## config.mk

```make
export PLATFORM = asap7
export DESIGN_NAME = ascon_sequencer_flat
export DESIGN_NICKNAME = d
export VERILOG_FILES = /design/src/rtl/ascon_sequencer_if.sv /design/src/rtl/ascon_sequencer.sv /design/src/flat_wrapper.sv
export SDC_FILE = /design/constraint.sdc
export NUM_CORES = 1
export LEC_CHECK = 0
export ABC_AREA = 0
export BUFFER_PORTS_ARGS = -buffer_cell BUFx3_ASAP7_75t_R
export CORE_ASPECT_RATIO = 1.2
export CORE_MARGIN = 1.2
export CORE_UTILIZATION = 50
export CORNER = BC
export CTS_BUF_LIST = BUFx2_ASAP7_75t_R
export DETAILED_ROUTE_END_ITERATION = 7
export GPL_TIMING_DRIVEN = 0
export PLACE_DENSITY_LB_ADDON = 0.05
export SLEW_MARGIN = 20
export SYNTH_ARGS = -nofsm -noshare
export SYNTH_HDL_FRONTEND = slang
export SYNTH_SLANG_ARGS = --single-unit
```

## constraint.sdc

```tcl
# times in ps, capacitances in fF
create_clock -name clock_i -period 402 [get_ports clock_i]
set_clock_uncertainty 5 [all_clocks]
set_input_delay 0 -clock clock_i [delete_from_list [all_inputs] [get_ports clock_i]]
set_output_delay 0 -clock clock_i [all_outputs]
set_load 3 [all_outputs]
```

## src/rtl/ascon_sequencer_if.sv

```systemverilog
// Handshake and control bundle between the ASCON sequencer and its environment.
// The slave modport is the sequencer; the master side drives the data stream.
interface ascon_sequencer_if;
    logic       start_i;
    logic       ad_present_i;
    logic       data_valid_i;
    logic       data_last_i;
    logic       data_ready_o;
    logic       data_sel_o;
    logic [3:0] counter_o;
    logic       en_xor_data_o;
    logic       en_xor_key_o;
    logic       en_xor_key_end_o;
    logic       en_xor_lsb_o;
    logic       en_reg_state_o;
    logic       en_cipher_o;
    logic       en_tag_o;
    logic       cipher_valid_o;
    logic       tag_valid_o;
    logic       busy_o;
    logic       done_o;

    modport master (
        output start_i, ad_present_i, data_valid_i, data_last_i,
        input  data_ready_o, data_sel_o, counter_o,
        input  en_xor_data_o, en_xor_key_o, en_xor_key_end_o,
        input  en_xor_lsb_o, en_reg_state_o, en_cipher_o, en_tag_o,
        input  cipher_valid_o, tag_valid_o, busy_o, done_o
    );

    modport slave (
        input  start_i, ad_present_i, data_valid_i, data_last_i,
        output data_ready_o, data_sel_o, counter_o,
        output en_xor_data_o, en_xor_key_o, en_xor_key_end_o,
        output en_xor_lsb_o, en_reg_state_o, en_cipher_o, en_tag_o,
        output cipher_valid_o, tag_valid_o, busy_o, done_o
    );
endinterface

```

## src/rtl/ascon_sequencer.sv

```systemverilog
// Control FSM for a one-round-per-cycle ASCON-128 permutation datapath.
// Sequences init, associated data, plaintext, finalisation and tag.
module ascon_sequencer #(
    parameter int ROUNDS_A = 12,
    parameter int ROUNDS_B = 6
) (
    input logic               clock_i,
    input logic               reset_i,
    ascon_sequencer_if.slave  bus
);

    localparam logic [3:0] IDX_A = 4'(12 - ROUNDS_A);
    localparam logic [3:0] IDX_B = 4'(12 - ROUNDS_B);
    localparam logic [3:0] IDX_L = 4'd11;

    typedef enum logic [2:0] {
        IDLE, INIT, WAIT_AD, AD, WAIT_PT, PT, FINAL
    } state_t;

    state_t     state_q, state_d;
    logic [3:0] cnt_q, cnt_d;
    logic       adp_q, adp_d;
    logic       adl_q, adl_d;
    logic       cv_q, tv_q, done_q;

    logic       ready, sel, xd, xk, xke, xl, rs, ci, tg, busy;
    logic [3:0] cnt;
    logic       last_rnd;
    logic       start_acc;

    assign last_rnd  = (cnt_q == IDX_L);
    assign start_acc = (state_q == IDLE) && bus.start_i;

    // Next-state, round counter and Mealy enable decode.
    always_comb begin
        state_d = state_q;
        cnt_d   = cnt_q;
        adp_d   = adp_q;
        adl_d   = adl_q;
        ready   = 1'b0;
        sel     = 1'b0;
        cnt     = 4'd0;
        xd      = 1'b0;
        xk      = 1'b0;
        xke     = 1'b0;
        xl      = 1'b0;
        rs      = 1'b0;
        ci      = 1'b0;
        tg      = 1'b0;
        busy    = 1'b0;
        unique case (state_q)
            IDLE: begin
                if (bus.start_i) begin
                    state_d = INIT;
                    cnt_d   = IDX_A;
                    adp_d   = bus.ad_present_i;
                end
            end
            INIT: begin
                busy  = 1'b1;
                rs    = 1'b1;
                sel   = (cnt_q != IDX_A);
                cnt   = cnt_q;
                cnt_d = cnt_q + 4'd1;
                if (last_rnd) begin
                    xke     = 1'b1;
                    xl      = ~adp_q;
                    cnt_d   = 4'd0;
                    state_d = adp_q ? WAIT_AD : WAIT_PT;
                end
            end
            WAIT_AD: begin
                busy  = 1'b1;
                ready = 1'b1;
                sel   = 1'b1;
                if (bus.data_valid_i) begin
                    xd      = 1'b1;
                    rs      = 1'b1;
                    cnt     = IDX_B;
                    cnt_d   = IDX_B + 4'd1;
                    adl_d   = bus.data_last_i;
                    state_d = AD;
                end
            end
            AD, PT: begin
                busy  = 1'b1;
                sel   = 1'b1;
                rs    = 1'b1;
                cnt   = cnt_q;
                cnt_d = cnt_q + 4'd1;
                if (last_rnd) begin
                    xl      = (state_q == AD) && adl_q;
                    cnt_d   = 4'd0;
                    state_d = ((state_q == AD) && !adl_q) ? WAIT_AD : WAIT_PT;
                end
            end
            WAIT_PT: begin
                busy  = 1'b1;
                ready = 1'b1;
                sel   = 1'b1;
                if (bus.data_valid_i) begin
                    xd = 1'b1;
                    ci = 1'b1;
                    rs = 1'b1;
                    if (bus.data_last_i) begin
                        xk      = 1'b1;
                        cnt     = IDX_A;
                        cnt_d   = IDX_A + 4'd1;
                        state_d = FINAL;
                    end else begin
                        cnt     = IDX_B;
                        cnt_d   = IDX_B + 4'd1;
                        state_d = PT;
                    end
                end
            end
            FINAL: begin
                busy  = 1'b1;
                sel   = 1'b1;
                rs    = 1'b1;
                cnt   = cnt_q;
                cnt_d = cnt_q + 4'd1;
                if (last_rnd) begin
                    xke     = 1'b1;
                    tg      = 1'b1;
                    cnt_d   = 4'd0;
                    state_d = IDLE;
                end
            end
            default: begin
                state_d = IDLE;
                cnt_d   = 4'd0;
            end
        endcase
    end

    // State, counter and latched phase flags; reset aborts any operation.
    always_ff @(posedge clock_i) begin
        if (reset_i) begin
            state_q <= IDLE;
            cnt_q   <= 4'd0;
            adp_q   <= 1'b0;
            adl_q   <= 1'b0;
        end else begin
            state_q <= state_d;
            cnt_q   <= cnt_d;
            adp_q   <= adp_d;
            adl_q   <= adl_d;
        end
    end

    // Status flags that report what the datapath registers now hold.
    always_ff @(posedge clock_i) begin
        if (reset_i) begin
            cv_q   <= 1'b0;
            tv_q   <= 1'b0;
            done_q <= 1'b0;
        end else begin
            cv_q   <= ci;
            done_q <= tg;
            if (tg)
                tv_q <= 1'b1;
            else if (start_acc)
                tv_q <= 1'b0;
        end
    end

    // Outputs are forced low while reset is held so no enable escapes.
    always_comb begin
        bus.data_ready_o     = ready & ~reset_i;
        bus.data_sel_o       = sel & ~reset_i;
        bus.counter_o        = reset_i ? 4'd0 : cnt;
        bus.en_xor_data_o    = xd & ~reset_i;
        bus.en_xor_key_o     = xk & ~reset_i;
        bus.en_xor_key_end_o = xke & ~reset_i;
        bus.en_xor_lsb_o     = xl & ~reset_i;
        bus.en_reg_state_o   = rs & ~reset_i;
        bus.en_cipher_o      = ci & ~reset_i;
        bus.en_tag_o         = tg & ~reset_i;
        bus.busy_o           = busy & ~reset_i;
        bus.cipher_valid_o   = cv_q;
        bus.tag_valid_o      = tv_q;
        bus.done_o           = done_q;
    end

endmodule
```

## src/flat_wrapper.sv

```systemverilog
// flat-port wrapper written by rule: the top's interface ports become plain ports
module ascon_sequencer_flat 
#(
    parameter int ROUNDS_A = 12,
    parameter int ROUNDS_B = 6
)
  (clock_i, reset_i, bus_start_i, bus_ad_present_i, bus_data_valid_i, bus_data_last_i, bus_data_ready_o, bus_data_sel_o, bus_counter_o, bus_en_xor_data_o, bus_en_xor_key_o, bus_en_xor_key_end_o, bus_en_xor_lsb_o, bus_en_reg_state_o, bus_en_cipher_o, bus_en_tag_o, bus_cipher_valid_o, bus_tag_valid_o, bus_busy_o, bus_done_o);
  ascon_sequencer_if bus_i ();
  input logic clock_i;
  input logic reset_i;
  input wire logic [$bits(bus_i.start_i)-1:0] bus_start_i;
  input wire logic [$bits(bus_i.ad_present_i)-1:0] bus_ad_present_i;
  input wire logic [$bits(bus_i.data_valid_i)-1:0] bus_data_valid_i;
  input wire logic [$bits(bus_i.data_last_i)-1:0] bus_data_last_i;
  output wire logic [$bits(bus_i.data_ready_o)-1:0] bus_data_ready_o;
  output wire logic [$bits(bus_i.data_sel_o)-1:0] bus_data_sel_o;
  output wire logic [$bits(bus_i.counter_o)-1:0] bus_counter_o;
  output wire logic [$bits(bus_i.en_xor_data_o)-1:0] bus_en_xor_data_o;
  output wire logic [$bits(bus_i.en_xor_key_o)-1:0] bus_en_xor_key_o;
  output wire logic [$bits(bus_i.en_xor_key_end_o)-1:0] bus_en_xor_key_end_o;
  output wire logic [$bits(bus_i.en_xor_lsb_o)-1:0] bus_en_xor_lsb_o;
  output wire logic [$bits(bus_i.en_reg_state_o)-1:0] bus_en_reg_state_o;
  output wire logic [$bits(bus_i.en_cipher_o)-1:0] bus_en_cipher_o;
  output wire logic [$bits(bus_i.en_tag_o)-1:0] bus_en_tag_o;
  output wire logic [$bits(bus_i.cipher_valid_o)-1:0] bus_cipher_valid_o;
  output wire logic [$bits(bus_i.tag_valid_o)-1:0] bus_tag_valid_o;
  output wire logic [$bits(bus_i.busy_o)-1:0] bus_busy_o;
  output wire logic [$bits(bus_i.done_o)-1:0] bus_done_o;
  assign bus_i.start_i = bus_start_i;
  assign bus_i.ad_present_i = bus_ad_present_i;
  assign bus_i.data_valid_i = bus_data_valid_i;
  assign bus_i.data_last_i = bus_data_last_i;
  assign bus_data_ready_o = bus_i.data_ready_o;
  assign bus_data_sel_o = bus_i.data_sel_o;
  assign bus_counter_o = bus_i.counter_o;
  assign bus_en_xor_data_o = bus_i.en_xor_data_o;
  assign bus_en_xor_key_o = bus_i.en_xor_key_o;
  assign bus_en_xor_key_end_o = bus_i.en_xor_key_end_o;
  assign bus_en_xor_lsb_o = bus_i.en_xor_lsb_o;
  assign bus_en_reg_state_o = bus_i.en_reg_state_o;
  assign bus_en_cipher_o = bus_i.en_cipher_o;
  assign bus_en_tag_o = bus_i.en_tag_o;
  assign bus_cipher_valid_o = bus_i.cipher_valid_o;
  assign bus_tag_valid_o = bus_i.tag_valid_o;
  assign bus_busy_o = bus_i.busy_o;
  assign bus_done_o = bus_i.done_o;
  ascon_sequencer #(.ROUNDS_A(ROUNDS_A), .ROUNDS_B(ROUNDS_B)) u_core (.clock_i(clock_i), .reset_i(reset_i), .bus(bus_i));
endmodule
```

==> flow_summary_export.csv <==
group,metric,value,unit
yosys,ys_types,27,
cts,cts_root_buffer,"BUFx2",
cts,clockBufferDepth,2,
detailed_routing,wire_per_inst,1.476,um
pwr,p_comb_frac,0.642,
cts,h-tree-depth,1,
outcome,status,"finished, final reports clean",
timing,finalCriticalPeriod,201.5,ps
detailed_routing,dr.pass1.iters,3,
detailed_routing,via_count,1153,
yosys,netlist_instances,116,
floorplanning,die_w,7.055,um
floorplanning,start_util,0.5247,
pwr,design_power_total,281.7,uW
placement,gp_congestion,0.4590,
pwr,p_int,163.1,uW
pwr,p_sw_frac,0.4210,
cts,cts_sinks,12,
layout,finalNonFillerCells,187,
floorplanning,dieArea,56.34,um^2
pwr,share_seq_of_total_power,0.269,
placement,portBuffers,21,
placement,dp_hpwl,211.5,um
cts,clkLatencyLatePin,30,ps
grt,grt_pass1_wl,454,um
floorplanning,rows,20,
detailed_routing,drt_first_iter_violations,51,
detailed_routing,viasPerCell,6.166,
timing,setup_viol_count_final,0,
pwr,vdd_ir_drop_max,8.026,mV
timing,fin_setup_tns,0,ps
layout,fill_cells,162,
floorplanning,die_y,7.986,um
cts,cts.clk_slew.worst_paths,16,ps
layout,synthToLayoutAreaGrowth,28.70,%
grt,grt_usage,0.06095,
yosys,syn_avg_cell_area,0.1121,um^2
cts,postCtsSetupBuffers,0,
grt,grt_start_max_net_pins,11,
min_path,min_path_type,"input port to flip-flop",
grt,grt_pass1_vias,1131,
timing,grt_setup_unrepaired,"no",
yosys,synth_top_area_frac,0.2691,
detailed_routing,final_antenna_net_count,0,
pwr,p_per_area,16830,nW/um^2
yosys,yosysWarningCount,1,
timing,hold_viol,0,
yosys,ys_seq_area_frac,0.2691,
setup_path,endpoint_kind,"flip-flop",
timing,relSlewSlack,0.8401,
timing,worst_slew_pin_slew,51.15,ps
yosys,syn_area,13.01,um^2
setup_path,crit_type,"flip-flop to flip-flop",
timing,clock.fmax,4962,MHz
setup_path,arrival,220,ps
cts,cts_resized,0,
cts,hold_buffers,7,
floorplanning,core-area,24.79,um^2
cts,tritoncts,"done",
setup_path,critPathRequiredTime,421,ps
detailed_routing,remaining_drc_errors,0,
layout,final_nets,155,
setup_path,startpoint_type,"flip-flop",
timing,slew_viol_final,0,
yosys,synth_area_leaders,"DFFHQNx1 27%, AND3x1 9.4%, INVx1 5.7%",
yosys,ys_ff_latch,12,
detailed_routing,wl,276,um
setup_path,crit_path_max_fanout,10,
pwr,clockPowerShare,0.089,
grt,grt-ovfl-total,0,
layout,antenna_cells,0,
yosys,synthFlopType,"DFFHQNx1",
layout,drive_above_1_share,0.4218,
cts,cts_buffers,3,
run,drv_cap,0,
timing,period_share,0.5013,
pwr,power_leakage,0.01087,uW
yosys,synthArstFlopShare,0,
placement,post-place-cells,177,
yosys,synth_area_leader_cell,"DFFHQNx1",
pwr,p_switching,118.6,uW
floorplanning,io_pins,23,
yosys,syn_nets,122,
-- state kept, by name, summed over array words and instances (netlist names) --
register and count:
u_core.cnt_q 4, u_core.bus.cipher_valid_o 1, u_core.adp_q 1, u_core.state_q 3, u_core.bus.tag_valid_o 1, u_core.bus.done_o 1, u_core.adl_q 1
-- worst max-delay path: stages, from the launching register on --
cell and delay, ps:
DFFHQNx1 40, BUFx6f 17, NOR2x2 17, XNOR2x1 33
AO211x2 27, OR4x1 30, NAND2x1 10, BUFx2 13
-- layer usage --
metal / global-route usage / wire, um
M3: 0.1385 / 145
M2: 0.1075 / 90
M5: 0.03043 / 18
M6: 0 / 0
M7: 0 / 0
M4: 0.01701 / 20
-- power groups by stage --
stage / sequential, uW / clock [uW] / combinational (uW)
finish: 75.6 / 25.1 / 181
floorplan: 76.2 / 0 / 150
global route: 76.3 / 26.9 / 188
detailed placement: 77.4 / 0 / 177
global placement: 77.1 / 0 / 176
CTS: 75.6 / 25.5 / 181
-- per-stage QoR --
step / hold slack (ps) / util / setup WS, ps / cell area [um^2]
after global routing: 2.100 / 0.6753 / 195.0 / 16.74
final: 1.994 / 0.6753 / 200.5 / 16.74
after global placement: 19.94 / 0.6459 / 206.1 / 16.01
after floorplan: 6.076 / - / 217.0 / 13.01
after CTS: 0.7552 / 0.6753 / 201.7 / 16.74
after detailed placement: 19.87 / 0.6459 / 205.0 / 16.01
-- final cells by class --
| cell class | instances | area (um^2) | area share |
|---|---|---|---|
| Inverter | 17 | 0.7436 | 0.04443 |
| Timing Repair Buffer | 28 | 2.347 | 0.1402 |
| Sequential cell | 12 | 3.499 | 0.2091 |
| Clock buffer | 3 | 0.2187 | 0.01307 |
| Tap cell | 40 | 1.166 | 0.06969 |
| Multi-Input combinational cell | 79 | 8.092 | 0.4835 |
| Buffer | 8 | 0.6707 | 0.04007 |
-- final timing paths --
kind | slack, ps | from | to | depth (start not counted)
max | 200 | u_core.state_q[1] | u_core.state_q[0] | 7
min | 2 | reset_i | u_core.cnt_q[1] | 4
max reg2reg | 200 | u_core.state_q[1] | u_core.state_q[0] | 7
min reg2reg | 48 | u_core.bus.tag_valid_o | u_core.bus.tag_valid_o | 2
-- cells in the mapped netlist, drive strengths merged (5+ instances only) --
cell type,n
AND3,15
NAND2,7
DFFHQN,12
AO21,5
BUF,8
OA21,5
INV,17
AO32,5
OR4,6
OA211,5
AND2,6
NOR2,8
-- cells in the final DEF, fill, tap and decap left out, types with 2 or more instances in the layout --
| cell type | n |
|---|---|
| AND2x2 | 6 |
| AND3x1 | 14 |
| AND4x1 | 4 |
| AO21x1 | 5 |
| AO221x1 | 2 |
| AO32x1 | 5 |
| BUFx2 | 16 |
| BUFx3 | 22 |
| DFFHQNx1 | 12 |
| INVx1 | 17 |
| NAND2x1 | 7 |
| NOR2x1 | 7 |
| OA211x2 | 5 |
| OA21x2 | 5 |
| OR2x2 | 2 |
| OR3x1 | 2 |
| OR4x1 | 6 |
-- logic make-up (layout without fill, tap and decap cells) --
| family | Yosys count | in the layout | synth area share |
|---|---|---|---|
| AO/OA/AOI/OAI | 26 | 26 | 0.2309 |
| XOR/XNOR | 3 | 3 | 0.03812 |
| buffers and inverters | 25 | 56 | 0.1087 |
| flip-flops | 12 | 12 | 0.2691 |
| AND/OR/NAND/NOR | 50 | 50 | 0.3531 |
(Power assumes the default switching activity.)
